$ cat src/rtl/spi_slave_if.sv
`default_nettype none
// ============================================================================
// spi_slave_if : SPI mode-0 slave, PClK-oversampled, with a one-word TX buffer
// Revision     : 1.0
// ============================================================================
module spi_slave_if #(
  parameter int DATA_W      = 8,
  parameter int SYNC_STAGES = 2
) (
  input  logic              PClK,
  input  logic              PRESETn,
  input  logic              SPI_CLK,
  input  logic              SS_n,
  input  logic              MOSI,
  output logic              MISO,
  output logic              MISO_OE,
  input  logic [DATA_W-1:0] TX_DATA,
  input  logic              TX_WR,
  output logic              TX_READY,
  output logic [DATA_W-1:0] RX_DATA,
  output logic              RX_VALID,
  output logic              UNDERRUN,
  output logic              BUSY
);

  localparam int              c_cnt_w    = (DATA_W > 2) ? $clog2(DATA_W) : 1;
  localparam logic [c_cnt_w-1:0] c_last_bit = c_cnt_w'(DATA_W - 1);

  typedef enum logic [0:0] {
    ST_IDLE   = 1'b0,
    ST_ACTIVE = 1'b1
  } state_t;

  logic [SYNC_STAGES-1:0] r_sclk_sync;
  logic [SYNC_STAGES-1:0] r_ss_sync;
  logic [SYNC_STAGES-1:0] r_mosi_sync;
  logic                   r_sclk_d;
  logic                   r_ss_d;

  state_t                 r_state;
  logic [c_cnt_w-1:0]     r_bit_cnt;
  logic [DATA_W-1:0]      r_rx_shift;
  logic [DATA_W-1:0]      r_tx_shift;
  logic [DATA_W-1:0]      r_tx_buf;
  logic                   r_tx_ready;
  logic [DATA_W-1:0]      r_rx_data;
  logic                   r_rx_valid;
  logic                   r_underrun;
  logic                   r_busy;
  logic                   r_miso;

  logic                   w_sclk;
  logic                   w_ss;
  logic                   w_mosi;
  logic                   w_sclk_rise;
  logic                   w_sclk_fall;
  logic                   w_ss_fall;
  logic                   w_ss_rise;
  logic                   w_load;
  logic                   w_shift;
  logic [DATA_W-1:0]      w_rx_next;

  // SS_n chain resets high so releasing reset never looks like a select
  always_ff @(posedge PClK or negedge PRESETn) begin
    if (!PRESETn) begin
      r_sclk_sync <= '0;
      r_ss_sync   <= '1;
      r_mosi_sync <= '0;
      r_sclk_d    <= 1'b0;
      r_ss_d      <= 1'b1;
    end else begin
      r_sclk_sync <= {r_sclk_sync[SYNC_STAGES-2:0], SPI_CLK};
      r_ss_sync   <= {r_ss_sync[SYNC_STAGES-2:0], SS_n};
      r_mosi_sync <= {r_mosi_sync[SYNC_STAGES-2:0], MOSI};
      r_sclk_d    <= r_sclk_sync[SYNC_STAGES-1];
      r_ss_d      <= r_ss_sync[SYNC_STAGES-1];
    end
  end

  assign w_sclk      = r_sclk_sync[SYNC_STAGES-1];
  assign w_ss        = r_ss_sync[SYNC_STAGES-1];
  assign w_mosi      = r_mosi_sync[SYNC_STAGES-1];
  assign w_sclk_rise = w_sclk & ~r_sclk_d;
  assign w_sclk_fall = ~w_sclk & r_sclk_d;
  assign w_ss_fall   = ~w_ss & r_ss_d;
  assign w_ss_rise   = w_ss & ~r_ss_d;
  assign w_rx_next   = {r_rx_shift[DATA_W-2:0], w_mosi};

  // Deselect outranks any coincident clock edge, so a word boundary at the
  // very end of a frame does not pull the next buffered word.
  assign w_load  = ((r_state == ST_IDLE) && w_ss_fall) ||
                   ((r_state == ST_ACTIVE) && !w_ss_rise && w_sclk_fall && (r_bit_cnt == '0));
  assign w_shift = (r_state == ST_ACTIVE) && !w_ss_rise && w_sclk_fall && (r_bit_cnt != '0);

  always_ff @(posedge PClK or negedge PRESETn) begin
    if (!PRESETn) begin
      r_state    <= ST_IDLE;
      r_bit_cnt  <= '0;
      r_rx_shift <= '0;
      r_tx_shift <= '0;
      r_tx_buf   <= '0;
      r_tx_ready <= 1'b1;
      r_rx_data  <= '0;
      r_rx_valid <= 1'b0;
      r_underrun <= 1'b0;
      r_busy     <= 1'b0;
      r_miso     <= 1'b0;
    end else begin
      r_rx_valid <= 1'b0;
      r_underrun <= 1'b0;
      r_miso     <= r_tx_shift[DATA_W-1];

      case (r_state)
        ST_IDLE: begin
          r_bit_cnt <= '0;
          if (w_ss_fall) begin
            r_state <= ST_ACTIVE;
            r_busy  <= 1'b1;
          end
        end
        ST_ACTIVE: begin
          if (w_ss_rise) begin
            r_state    <= ST_IDLE;
            r_busy     <= 1'b0;
            r_bit_cnt  <= '0;
            r_rx_shift <= '0;
          end else if (w_sclk_rise) begin
            r_rx_shift <= w_rx_next;
            if (r_bit_cnt == c_last_bit) begin
              r_bit_cnt  <= '0;
              r_rx_data  <= w_rx_next;
              r_rx_valid <= 1'b1;
            end else begin
              r_bit_cnt <= r_bit_cnt + c_cnt_w'(1);
            end
          end
        end
      endcase

      if (w_load) begin
        if (!r_tx_ready) begin
          r_tx_shift <= r_tx_buf;
          r_tx_ready <= 1'b1;
        end else begin
          r_tx_shift <= '0;
          r_underrun <= 1'b1;
        end
      end else if (w_shift) begin
        r_tx_shift <= r_tx_shift << 1;
      end

      // A load that found the buffer empty still lets this write land
      if (TX_WR && r_tx_ready) begin
        r_tx_buf   <= TX_DATA;
        r_tx_ready <= 1'b0;
      end
    end
  end

  assign MISO     = r_miso & r_busy;
  assign MISO_OE  = r_busy;
  assign BUSY     = r_busy;
  assign TX_READY = r_tx_ready;
  assign RX_DATA  = r_rx_data;
  assign RX_VALID = r_rx_valid;
  assign UNDERRUN = r_underrun;

endmodule
`default_nettype wire

$ cat config.mk
export PLATFORM = ihp-sg13g2
export DESIGN_NAME = spi_slave_if
export DESIGN_NICKNAME = d
export VERILOG_FILES = /design/src/rtl/spi_slave_if.sv
export SDC_FILE = /design/constraint.sdc
export NUM_CORES = 1
export LEC_CHECK = 0
export BUFFER_PORTS_ARGS = -buffer_cell sg13g2_buf_2
export CAP_MARGIN = 20
export CELL_PAD_IN_SITES_DETAIL_PLACEMENT = 0
export CELL_PAD_IN_SITES_GLOBAL_PLACEMENT = 1
export CORE_ASPECT_RATIO = 1.25
export CORE_MARGIN = 30
export CORE_UTILIZATION = 47
export DETAILED_ROUTE_END_ITERATION = 7
export GPL_TIMING_DRIVEN = 0
export PLACE_DENSITY = 0.81
export RECOVER_POWER = 50
export SETUP_SLACK_MARGIN = 0.3
export SLEW_MARGIN = 20
export SYNTH_ARGS = -nofsm -noshare
export SYNTH_HDL_FRONTEND = slang
export SYNTH_SLANG_ARGS = --single-unit
$ cat constraint.sdc
create_clock -name PClK -period 1.23 [get_ports PClK]
set_clock_uncertainty 0.1 [all_clocks]
set_input_delay 0.123 -clock PClK [delete_from_list [all_inputs] [get_ports PClK]]
set_output_delay 0.123 -clock PClK [all_outputs]
set_load 0.05 [all_outputs]
======== Word-level counts from Yosys, hierarchy flattened ========
Index checks and enable logic that the tools add are counted.
storage, ports and cells
  flip-flop bits (word level) ............. 48
  input port bits ......................... 14
  output and inout port bits .............. 14
  word-level logic and storage cells ...... 71
cells by class
  $add $sub $neg .......................... 1
  eq/ne operators ......................... 4
  multiplexer cells ....................... 23
  bitwise logic cells ..................... 11
  reductions and logical operators ........ 16
operators with widths
  operator                                                number
  two-way mux 8 bit                                       3
  two-way mux 7 bit                                       2
  two-way mux 1 bit                                       12
  two-way mux 3 bit                                       3
  logical AND 1 bit                                       6
  inverter 1 bit                                          6
  case mux 3 bit (2 select lines)                         1
  nonzero test 2 bit                                      3
  AND 1 bit                                               5
  case mux 1 bit (2 select lines)                         2
  AND reduction 2 bit                                     2
  AND reduction 4 bit                                     1
  adder 3 x 1 -> 3 bit (second input constant)            1
  == test 3 bit (second input constant)                   1
  zero test 3 bit                                         1
  inequality test 3 x 1 -> 1 bit (second input constant)  1
  nonzero test 3 bit                                      1
  inequality test 2 x 1 -> 1 bit (second input constant)  1
  inequality test 2 bit (second input constant)           1
  zero test 1 bit                                         1
  logical OR 1 bit                                        1

======== Depth between registers and ports, before layout ========
Gate-level depths: netlist of the first run.
  word-level depth ........................ 9
  mapped depth ............................ 5
  depth with buffers taken out ............ 4

======== Worst setup path after synthesis of the first run ========
No wires, ideal clock.
  path kind ............................... register to register
  start ................................... reg r_sclk_sync[1]
  end ..................................... reg r_rx_data[0] (netlist: RX_DATA[0])
  setup time .............................. 0.121 ns
  arrival time ............................ 0.823 ns
  data required time ...................... 1.009 ns
  setup slack ............................. 0.186 ns
  stages on the path, launching flop included .. 6
  path buffers ............................ 1
  clock period less this slack ............ 1.044 ns
  cells stage by stage .................... dfrbpq_1 -> nor2b_2 -> and3_1 -> nand4_1 -> buf_4 -> mux2_1
on the way
  longest elaborated chain between the ends .. 2
RTL lines
  what                                  line  text
  start: declaration                    34    logic [SYNC_STAGES-1:0] r_sclk_sync;
  start signal: assignment              72    r_sclk_sync <= {r_sclk_sync[SYNC_STAGES-2:0], SPI_CLK};
  AND 1 bit                             83    assign w_sclk_rise = w_sclk & ~r_sclk_d;
  AND reduction 4 bit (no source line)  -
  end signal: assignment                131   r_rx_data <= w_rx_next;
  end: declaration                      46    logic [DATA_W-1:0] r_rx_data;
No other way between the ends.
A chain may end at the register's enable or synchronous reset.

======== Worst setup path in the final report of the first run ========
  start ................................... reg r_bit_cnt[1]
  end ..................................... reg r_tx_shift[2]
on the way
  longest elaborated chain between the ends .. 4
  elaborated cells between the ends (all ways) .. 7
  those cells by class .................... mux (1); reduce/logical (6)
RTL lines
  what                                                            line  text
  start: declaration                                              41    logic [c_cnt_w-1:0] r_bit_cnt;
  start signal: assignment                                        134   r_bit_cnt <= r_bit_cnt + c_cnt_w'(1);
  zero test 3 bit                                                 92    ((r_state == ST_ACTIVE) && !w_ss_rise && w_sclk_fall && (r_bit_cnt == '0));
  logical AND 1 bit                                               92
  logical OR 1 bit                                                91    assign w_load = ((r_state == ST_IDLE) && w_ss_fall) ||
  two-way mux 8 bit / nonzero test 2 bit (equally long branches)  -
  end signal: assignment                                          142   r_tx_shift <= r_tx_buf;
  end signal: assignment                                          149   r_tx_shift <= r_tx_shift << 1;
  end: declaration                                                43    logic [DATA_W-1:0] r_tx_shift;
Parallel ways exist; a longest one is shown, timed or not.

==> summary.md, run 1 <==
| Metric | Value |
|---|---|
| HPWL Detailed | `4030 um` |
| WL Metal4 | `87 um` |
| Wire length on Metal3 | `2630 um` |
| GRT overflow | `0` |
| Status | `finished clean` |
| Synthesized area | `3530 sq um` |
| CP Capture Type | `flip-flop` |
| Hold Fails Final Rpt | `0` |
| Gpl congestion | `0.510` |
| Initial core utilization | `48.6%` |
| Yosys warns | `1` |
| CP required | `1.25 ns` |
| Max-cap viol count | `0` |
| Worst vdd rail ir drop | `0.00753 V` |
| CP Launch Point | `r_bit_cnt[1]$_DFFE_PN0P_` |
| Port buffer count | `27` |
| Hold path endpoint | `r_sclk_sync[1]$_DFF_PN0_` |
| Avg Synthesized Cell Area | `23.7 sq um` |
| Yosys reg bits | `48` |
| Leading area contributor after synthesis | `dfrbpq_1` |
| Wire length per cell | `26.0 um` |
| Net count, final | `245` |
| DP Cell Count | `188` |
| Tapcells | `0` |
| Max clock buf depth | `2` |
| Top post-synthesis cells by area | `dfrbpq_1 67%, mux2_1 16%, o21ai_1 2.8%, nand2_1 2.3%, and2_1 2.1%` |
| DRC viols | `0` |
| Number of detailed-route iterations in the first pass | `4` |
| FF-to-FF path depth | `6` |
| Max-fanout violation count | `0` |
| Ant diodes | `0` |
| Synthesized Nets | `163` |
| CTS sink count | `48` |
| Min cycle time layout | `1.13 ns` |
| Largest net degree at the start of global routing | `9` |
| LEAKAGE | `205 nW` |
| Post-route insts no fill | `229` |
| Global-route wire length before repair | `9010 um` |
| Final hold slack | `0.0956 ns` |
| Hold Path Cell Cnt | `0` |
| Core area | `7260 sq um` |
| Die X | `137 um` |
| Vias in the first global route | `1361` |
| Row Count | `25` |
| Total GRT Usage | `3.88%` |
| Post-synth cell types | `22` |
| Drt first-iter violations | `57` |
| Detail Route Antenna Nets | `0` |
| Clock H-tree levels | `3` |
| Worst-margin pin slew | `0.236 ns` |
| Top routing layer used | `Metal4` |
| CTS clk-pin slew, worst paths | `0.04 ns` |
| Crit path kind | `flip-flop to flip-flop` |
| Arrival time worst endpoint | `1.15 ns` |
| Top post-synthesis cells by count | `48 x dfrbpq_1, 31 x mux2_1, 11 x inv_1, 11 x nand2_1, 11 x o21ai_1` |
| Final Max Tran Viols | `0` |
| Worst setup SP type | `flip-flop` |
| Maximum clock rate | `0.885 GHz` |
| Worst Hold Class | `flip-flop to flip-flop` |
| CTS tree | `done` |
| Die H | `157 um` |
| Antenna violations before repair | `0` |
| WL final | `5960 um` |
| Pwr per Cell Area | `900 nW/um^2` |
| Crit path max fanout | `8` |
| Latest clock arrival within the worst-skew pair | `0.23 ns` |
| Share of layout cells above drive strength 1 | `29.7%` |
| WL Metal2 | `3240 um` |
| Via/cell ratio | `5.66` |
| Part of the cycle the worst path needs | `91.9%` |
| Hold Crit Start | `r_sclk_sync[0]$_DFF_PN0_` |
| Top cell type's share of synthesized area | `66.7%` |
| Setup violations, final | `0` |
| Sequential-to-total area share from yosys stat | `66.7%` |
| CTS root buf | `buf_4` |
| DIE AREA | `21600 sq um` |
| Reg-to-Reg End | `r_tx_shift[2]$_DFFE_PN0P_` |
| FF-to-FF setup slack | `0.1 ns` |
| Synth Instances | `149` |
| RSZ-0062 raised after global routing | `yes` |
| Synth-to-layout area growth | `31.3%` |
| Top Ports | `28` |
| R2r startpoint | `r_bit_cnt[1]$_DFFE_PN0P_` |
| Max_slew headroom | `90.6%` |
| Clock buffer count from CTS | `9` |
| Routed via count | `1295` |
| Synth Flop Type | `dfrbpq_1` |
| Most common cell in the netlist | `dfrbpq_1` |
==> registers in the layout (all words and copies together) (netlist names), 2 cells and up <==
signal / cells
r_rx_shift: 7
r_ss_sync: 2
r_mosi_sync: 2
r_sclk_sync: 2
r_tx_shift: 8
r_bit_cnt: 3
r_tx_buf: 8
RX_DATA: 8
==> per-layer routing <==
| layer | vias to the layer above | global-route usage, % |
|---|---|---|
| Metal3 | 19 | 6.28 |
| Metal4 | 0 | 0 |
| Metal5 | - | 0 |
| Metal2 | 578 | 9.68 |
| Metal1 | 698 | - |
==> metrics by stage <==
stage / instance area (sq um) / power, mW / setup TNS, ns / utilization, % / worst slack, ns
final: 4630 / 4.16 / 0 / 63.8 / 0.0998
after global routing: 4630 / 4.30 / 0 / 63.8 / 0.0362
after CTS: 4510 / 4.12 / 0 / 62.2 / 0.142
after detailed placement: 3870 / 3.32 / -0.544 / 53.4 / -0.0516
after global placement: 3790 / 3.27 / 0 / 52.2 / 0.131
after floorplan: 3540 / 3.13 / 0 / - / 0.204
==> area by class of cell <==
type | instances | area (sq um)
Fill cell | 334 | 2630
Buffer | 7 | 107
Multi-Input combinational cell | 83 | 1070
Inverter | 11 | 78.0
Timing Repair Buffer | 71 | 885
Sequential cell | 48 | 2360
Clock buffer | 9 | 131
==> repair_timing <==
item / in CTS / in global routing
cloned: 0 / 0
setup endpoints to repair: 36 / 36
endpoints found under the hold margin: 11 / 0
hold buffers: 11 / 0
pin swaps: 5 / 5
gates resized for setup: 35 / 14
setup buffers: 16 / 5
==> cells by family (layout without fill, tap and decap cells) <==
kind of cell | after synthesis | in the layout | share of synthesized area, %
DFF | 48 | 48 | 66.7
xor gates and xnor gates | 3 | 3 | 1.24
and+or+nand+nor | 37 | 37 | 9.32
muxes | 31 | 31 | 16.0
buffers and inverters | 18 | 98 | 3.60
AOI/OAI and AO/OA | 12 | 12 | 3.19
==> report_power, final <==
part | switching [mW] | internal [mW]
sequential | 0.113 | 2.55
combinational | 0.344 | 0.579
clock | 0.314 | 0.269
total | 0.771 | 3.39
==> worst max-delay path: stages (launching register included) <==
cell	delay [ns]
dfrbpq_2	0.19
or3_1	0.17
o21ai_1	0.06
buf_4	0.14
buf_16	0.08
mux2_1	0.16
mux2_1	0.12
==> worst max path at each step <==
| stage | slack (ns) | depth (start not counted) | to |
|---|---|---|---|
| after global placement | 0.13 | 5 | RX_DATA[0]$_DFFE_PN0P_ |
| after global routing | 0.04 | 6 | r_tx_shift[2]$_DFFE_PN0P_ |
| after CTS | 0.14 | 6 | r_tx_shift[2]$_DFFE_PN0P_ |
| after detailed placement | -0.05 | 6 | RX_DATA[2]$_DFFE_PN0P_ |
| after floorplan | 0.20 | 5 | RX_DATA[0]$_DFFE_PN0P_ |
| final | 0.1 | 6 | r_tx_shift[2]$_DFFE_PN0P_ |
==> cell usage in the layout, fill, tap and decap left out <==
master / n
a21o_1: 1
and2_1: 8
and3_1: 2
and4_1: 1
buf_1: 22
buf_16: 4
buf_2: 31
buf_4: 14
buf_8: 5
dfrbpq_1: 42
dfrbpq_2: 6
dlygate4sd3_1: 11
inv_1: 9
inv_4: 1
inv_8: 1
mux2_1: 31
nand2_1: 6
nand2_2: 5
nand2b_1: 2
nand3_1: 1
nand4_1: 1
nor2_1: 5
nor2b_1: 3
nor2b_2: 1
o21ai_1: 11
or2_1: 1
or3_1: 1
xnor2_1: 2
xor2_1: 1
No activity file was read; power rests on OpenSTA's default activity.
==> run 2, diff against run 1 <==
--- a/config.mk
+++ b/config.mk
@@ -15,7 +15,7 @@
 export DETAILED_ROUTE_END_ITERATION = 7
 export GPL_TIMING_DRIVEN = 0
 export PLACE_DENSITY = 0.81
-export RECOVER_POWER = 50
+export RECOVER_POWER = 100
 export SETUP_SLACK_MARGIN = 0.3
 export SLEW_MARGIN = 20
 export SYNTH_ARGS = -nofsm -noshare
==> run 2 against run 1 <==
- count of clock-buffer cells in the layout unchanged
- non-clock buffer count unchanged
- critical path depth up 1
- critical endpoint is now RX_DATA[0]$_DFFE_PN0P_
==> summary.md, run 2 (synthesis gave the netlist of run 1 again) <==
| Metric | Value |
|---|---|
| Status | `finished clean` |
| Worst vdd rail ir drop | `0.00713 V` |
| Hold path endpoint | `r_sclk_sync[1]$_DFF_PN0_` |
| WL final | `5920 um` |
| Pwr per Cell Area | `901 nW/um^2` |
| Ant diodes | `0` |
| Post-DP Area | `3870 sq um` |
| Routed via count | `1303` |
| Final instance area | `4510 sq um` |
| Fillers | `349` |
| Min cycle time layout | `1.17 ns` |
| Core area | `7260 sq um` |
| Hold Crit Start | `r_sclk_sync[0]$_DFF_PN0_` |
| Tapcells | `0` |
| Worst setup SP type | `flip-flop` |
| Gpl congestion | `0.510` |
| WL Metal4 | `189 um` |
| Clock buffer count from CTS | `9` |
| Worst-margin pin slew | `0.236 ns` |
| LEAKAGE | `207 nW` |
| Reg-to-Reg End | `RX_DATA[0]$_DFFE_PN0P_` |
| Max_slew headroom | `90.6%` |
| Initial core utilization | `48.6%` |
| Crit path max fanout | `2` |
| Antenna violations before repair | `0` |
| FF-to-FF setup slack | `0.06 ns` |
| DIE AREA | `21600 sq um` |
| WL Metal2 | `3140 um` |
| Hold Path Cell Cnt | `0` |
| Largest net degree at the start of global routing | `9` |
| CP required | `1.24 ns` |
| Synth-to-layout area growth | `27.9%` |
| Die H | `157 um` |
| Final setup TNS | `0 ns` |
| Share of layout cells above drive strength 1 | `19.7%` |
| Clock H-tree levels | `3` |
| Row Count | `25` |
| Detail Route Antenna Nets | `0` |
| RSZ-0062 raised after global routing | `yes` |
| Setup violations, final | `0` |
| Critical path's largest stage delay | `0.19 ns` |
| Top Ports | `28` |
| Max-fanout violation count | `0` |
| Most common cell after layout, fill and taps aside | `dfrbpq_1` |
| HPWL Detailed | `4030 um` |
| CP Launch Point | `r_bit_cnt[1]$_DFFE_PN0P_` |
| Wire length per cell | `25.8 um` |
| Net count, final | `245` |
| Final Max Tran Viols | `0` |
| CP Cell Sequence | `buf_1, buf_2, and3_1, nand4_1, buf_1, buf_1, mux2_1` |
| CTS clk-pin slew, worst paths | `0.04 ns` |
| Total GRT Usage | `3.88%` |
| FF-to-FF path depth | `7` |
| Via/cell ratio | `5.69` |
| Max clock buf depth | `2` |
| Worst Hold Class | `flip-flop to flip-flop` |
| DRC viols | `0` |
| Hold Fails Final Rpt | `0` |
| CP dominant cell by count | `buf_1` |
| CP Capture Type | `flip-flop` |
| GRT overflow | `0` |
| CTS sink count | `48` |
| Vias in the first global route | `1361` |
| Drt first-iter violations | `61` |
| Die X | `137 um` |
| CTS root buf | `buf_4` |
| Max-cap viol count | `0` |
| Arrival time worst endpoint | `1.18 ns` |
| CTS tree | `done` |
| R2r startpoint | `r_bit_cnt[1]$_DFFE_PN0P_` |
| CP max-delay cell | `dfrbpq_2` |
| Wire length on Metal3 | `2590 um` |
| Top routing layer used | `Metal4` |
| Latest clock arrival within the worst-skew pair | `0.23 ns` |
| Crit path kind | `flip-flop to flip-flop` |
| Commonest cells after routing, fill and taps aside | `44 x dfrbpq_1, 43 x buf_1, 31 x mux2_1` |
| Number of detailed-route iterations in the first pass | `4` |
| Maximum clock rate | `0.857 GHz` |
| Global-route wire length before repair | `9010 um` |
| Port buffer count | `27` |
| Part of the cycle the worst path needs | `94.8%` |
[run 2: cell types whose count changed in the layout (fill, tap and decap cells not counted)]
cell      delta
buf_4        -2
buf_16       -1
buf_1       +21
buf_2       -16
dfrbpq_2     -2
buf_8        -2
dfrbpq_1     +2
[run 2: worst max-delay path by stage]
stage / endpoint / slack [ns] / cells after the start
detailed placement: RX_DATA[2]$_DFFE_PN0P_ / -0.05 / 6
floorplan: RX_DATA[0]$_DFFE_PN0P_ / 0.20 / 5
global placement: RX_DATA[0]$_DFFE_PN0P_ / 0.13 / 5
CTS: r_tx_shift[2]$_DFFE_PN0P_ / 0.14 / 6
finish: RX_DATA[0]$_DFFE_PN0P_ / 0.06 / 7
global route: RX_DATA[0]$_DFFE_PN0P_ / 0.01 / 7
[run 2: repair_timing]
action | in CTS | in global routing
pin swaps | 5 | 5
setup buffers | 16 | 5
hold endpoints to repair | 11 | 0
endpoints found under the setup margin | 36 | 36
resized for setup | 35 | 14
hold buffers | 11 | 0
[run 2: routing by layer]
layer	track usage, %	up-vias
Metal1	-	694
Metal2	9.68	576
Metal3	6.28	33
Metal4	0	0
Metal5	0	-
[run 2: critical path, delay by kind of cell, from the launching register on]
kind	cells	cell delay, ns
and+or+nand+nor	2	0.23
muxes	1	0.14
DFF	1	0.19
buffers and inverters	4	0.39
[run 2: metrics by stage]
step / hold WS [ns] / power [mW] / util, % / std cells / setup WS [ns]
global placement: 0.0840 / 3.27 / 52.2 / 176 / 0.131
global route: 0.0987 / 4.21 / 62.2 / 229 / 0.0116
detailed placement: 0.0842 / 3.32 / 53.4 / 188 / -0.0516
finish: 0.0954 / 4.07 / 62.2 / 229 / 0.0635
floorplan: 0.0552 / 3.13 / - / 149 / 0.204
CTS: 0.0950 / 4.12 / 62.2 / 224 / 0.142
[run 2: final cells by class]
type | count | area, sq um | share of cell area, %
Timing Repair Buffer | 71 | 787 | 17.5
Multi-Input combinational cell | 83 | 1070 | 23.6
Buffer | 7 | 90.7 | 2.01
Inverter | 11 | 78.0 | 1.73
Clock buffer | 9 | 131 | 2.90
Sequential cell | 48 | 2360 | 52.3
[run 2: power breakdown]
group          total, mW  internal (mW)  switching (mW)
clock              0.576          0.269           0.308
sequential          2.65           2.54           0.112
combinational      0.834          0.505           0.330
==> run 3, diff against run 2 <==
--- a/config.mk
+++ b/config.mk
@@ -9,12 +9,12 @@
 export CAP_MARGIN = 20
 export CELL_PAD_IN_SITES_DETAIL_PLACEMENT = 0
 export CELL_PAD_IN_SITES_GLOBAL_PLACEMENT = 1
-export CORE_ASPECT_RATIO = 1.25
+export CORE_ASPECT_RATIO = 1.75
 export CORE_MARGIN = 30
 export CORE_UTILIZATION = 47
 export DETAILED_ROUTE_END_ITERATION = 7
 export GPL_TIMING_DRIVEN = 0
-export PLACE_DENSITY = 0.81
+export PLACE_DENSITY_LB_ADDON = 0.1
 export RECOVER_POWER = 100
 export SETUP_SLACK_MARGIN = 0.3
 export SLEW_MARGIN = 20
==> run 3 against run 2 <==
- wire length down 2.6%
- sequential power about the same
- cell area up 0.72%
- count of clock-buffer cells in the layout unchanged
- fmax up 4.4%
- setup slack better by 0.049 ns
- critical path depth down 1
- via count down 2.1%
- register-to-register slack better by 0.05 ns
- combinational power down 1%
- core utilization down 0.32 points
- cell count up 0.87%
- critical endpoint is now r_tx_shift[5]$_DFFE_PN0P_
- largest cell class unchanged
==> summary.md, run 3 (synthesis gave the netlist of run 1 again) <==
| Metric | Value |
|---|---|
| Max-cap viol count | `0` |
| Maximum clock rate | `0.895 GHz` |
| Initial core utilization | `48.0%` |
| CTS root buf | `buf_4` |
| CP required | `1.24 ns` |
| DIE AREA | `21900 sq um` |
| CP max-delay cell | `dfrbpq_1` |
| Clock buffer count from CTS | `9` |
| Max clock buf depth | `2` |
| Antenna violations before repair | `0` |
| Number of cells on the critical path | `6` |
| Total GRT Usage | `3.92%` |
| Logic gate share of total power | `20.4%` |
| Hold Path Cell Cnt | `0` |
| Net Sw Power | `745 uW` |
| Port buffer count | `27` |
| Part of the cycle the worst path needs | `90.8%` |
| LEAKAGE | `208 nW` |
| Die H | `175 um` |
| Core area | `7350 sq um` |
| Number of detailed-route iterations in the first pass | `4` |
| CTS tree | `done` |
| Final hold slack | `0.0961 ns` |
| Clock H-tree levels | `3` |
| RSZ-0062 raised after global routing | `yes` |
| Crit path max fanout | `8` |
| Worst setup SP type | `flip-flop` |
| Final core utilization | `61.8%` |
| Max_slew headroom | `90.6%` |
| Global-route wire length before repair | `9150 um` |
| Critical path's largest stage delay | `0.21 ns` |
| CP Capture Type | `flip-flop` |
| CP dominant cell by count | `mux2_1` |
| CP Launch Point | `r_ss_sync[1]$_DFF_PN1_` |
| Hold Fails Final Rpt | `0` |
| Pwr per Cell Area | `893 nW/um^2` |
| Reg-to-Reg End | `r_tx_shift[5]$_DFFE_PN0P_` |
| Drt first-iter violations | `59` |
| FF-to-FF setup slack | `0.11 ns` |
| Vias in the first global route | `1375` |
| Pre-CTS setup slack | `-0.0834 ns` |
| Synth-to-layout area growth | `28.9%` |
| Clock Power Share | `14.2%` |
| CTS clk-pin slew, worst paths | `0.04 ns` |
| Min cycle time layout | `1.12 ns` |
| CTS sink count | `48` |
| Setup violations, final | `0` |
| Arrival time worst endpoint | `1.13 ns` |
| Worst Hold Class | `flip-flop to flip-flop` |
| Crit path kind | `flip-flop to flip-flop` |
| R2r startpoint | `r_ss_sync[1]$_DFF_PN1_` |
| Int Power | `3.31 mW` |
| Detail Route Antenna Nets | `0` |
| Switching fraction of total power | `18.4%` |
| Latest clock arrival within the worst-skew pair | `0.23 ns` |
| HPWL Detailed | `4200 um` |
| Tapcells | `0` |
| Net count, final | `247` |
| DRC viols | `0` |
| Crit path buf inv count | `2` |
| WL final | `5760 um` |
| FF-to-FF path depth | `6` |
| Hold Crit Start | `r_ss_sync[0]$_DFF_PN1_` |
| Max-fanout violation count | `0` |
| Wire length per cell | `25.0 um` |
| Largest net degree at the start of global routing | `9` |
| Worst setup margin | `0.113 ns` |
| Gpl congestion | `0.501` |
| Share of layout cells above drive strength 1 | `22.5%` |
| Commonest cells after routing, fill and taps aside | `43 x dfrbpq_1, 41 x buf_1, 31 x mux2_1` |
| Hold path endpoint | `r_ss_sync[1]$_DFF_PN1_` |
| Total power draw | `4.06 mW` |
| Final Max Tran Viols | `0` |
| Worst-margin pin slew | `0.236 ns` |
| Flop pwr share | `65.4%` |
| Wire length on Metal3 | `2270 um` |
| Die X | `125 um` |
| Worst vdd rail ir drop | `0.0124 V` |
| Delay-heaviest family, CP | `multiplexers` |
| Row Count | `30` |
| WL Metal2 | `3380 um` |
| Via/cell ratio | `5.52` |
| Post-DP Area | `3870 sq um` |
| Final instance area | `4540 sq um` |
| Top Ports | `28` |
| Routed via count | `1275` |
| Top routing layer used | `Metal4` |
| Status | `finished clean` |
| Most common cell after layout, fill and taps aside | `dfrbpq_1` |
| Ant diodes | `0` |
| GRT overflow | `0` |
| WL Metal4 | `112 um` |
| CP Cell Sequence | `nand2b_1, o21ai_1, buf_4, buf_16, mux2_1, mux2_1` |
==> run 3: cell count changes in the layout (fill, tap and decap cells not counted), moves of 2 or more <==
cell     change
buf_1        -2
nand2_1      -3
buf_2        +3
nand2_2      +3
==> run 3: per-layer routing <==
metal	vias up	track usage (%)
Metal1	699	-
Metal2	556	10.9
Metal3	20	5.40
Metal4	0	0
Metal5	-	0
==> run 3: stage by stage <==
step	setup TNS, ns	std cells
5_1_grt	0	231
6_report	0	231
3_3_place_gp	0	176
3_5_place_dp	-0.833	188
2_1_floorplan	0	149
4_1_cts	0	224
==> run 3: worst max path at each step <==
stage          slack, ns                         to
4_1_cts             0.14     RX_DATA[0]$_DFFE_PN0P_
3_3_place_gp        0.13  r_tx_shift[7]$_DFFE_PN0P_
3_5_place_dp       -0.08     RX_DATA[1]$_DFFE_PN0P_
5_1_grt             0.01  r_tx_shift[6]$_DFFE_PN0P_
2_1_floorplan       0.20     RX_DATA[0]$_DFFE_PN0P_
6_report            0.11  r_tx_shift[5]$_DFFE_PN0P_
==> run 3: timing repair <==
action / CTS / global route
endpoints found under the hold margin: 11 / 0
pin swaps: 9 / 3
gates resized for setup: 38 / 13
setup buffers: 16 / 7
setup endpoints to repair: 36 / 38
hold buffers: 11 / 0
gates cloned: 0 / 0
==> run 3: cell type report <==
type	count	area (sq um)
Sequential cell	48	2360
Clock buffer	9	131
Fill cell	368	2810
Inverter	11	74.4
Multi-Input combinational cell	83	1070
Timing Repair Buffer	73	816
Buffer	7	88.9
==> run 3: worst register-to-register path, stage delays in order (launching register included) <==
cell,delay [ns]
dfrbpq_1,0.21
nand2b_1,0.08
o21ai_1,0.12
buf_4,0.14
buf_16,0.08
mux2_1,0.15
mux2_1,0.11
==> run 3: power groups by stage <==
stage / logic (mW) / clock network [mW] / registers (mW)
final: 0.826 / 0.577 / 2.66
after global routing: 0.885 / 0.650 / 2.68
after CTS: 0.865 / 0.597 / 2.66
after detailed placement: 0.638 / 0 / 2.68
after global placement: 0.606 / 0 / 2.67
after floorplan: 0.478 / 0 / 2.66
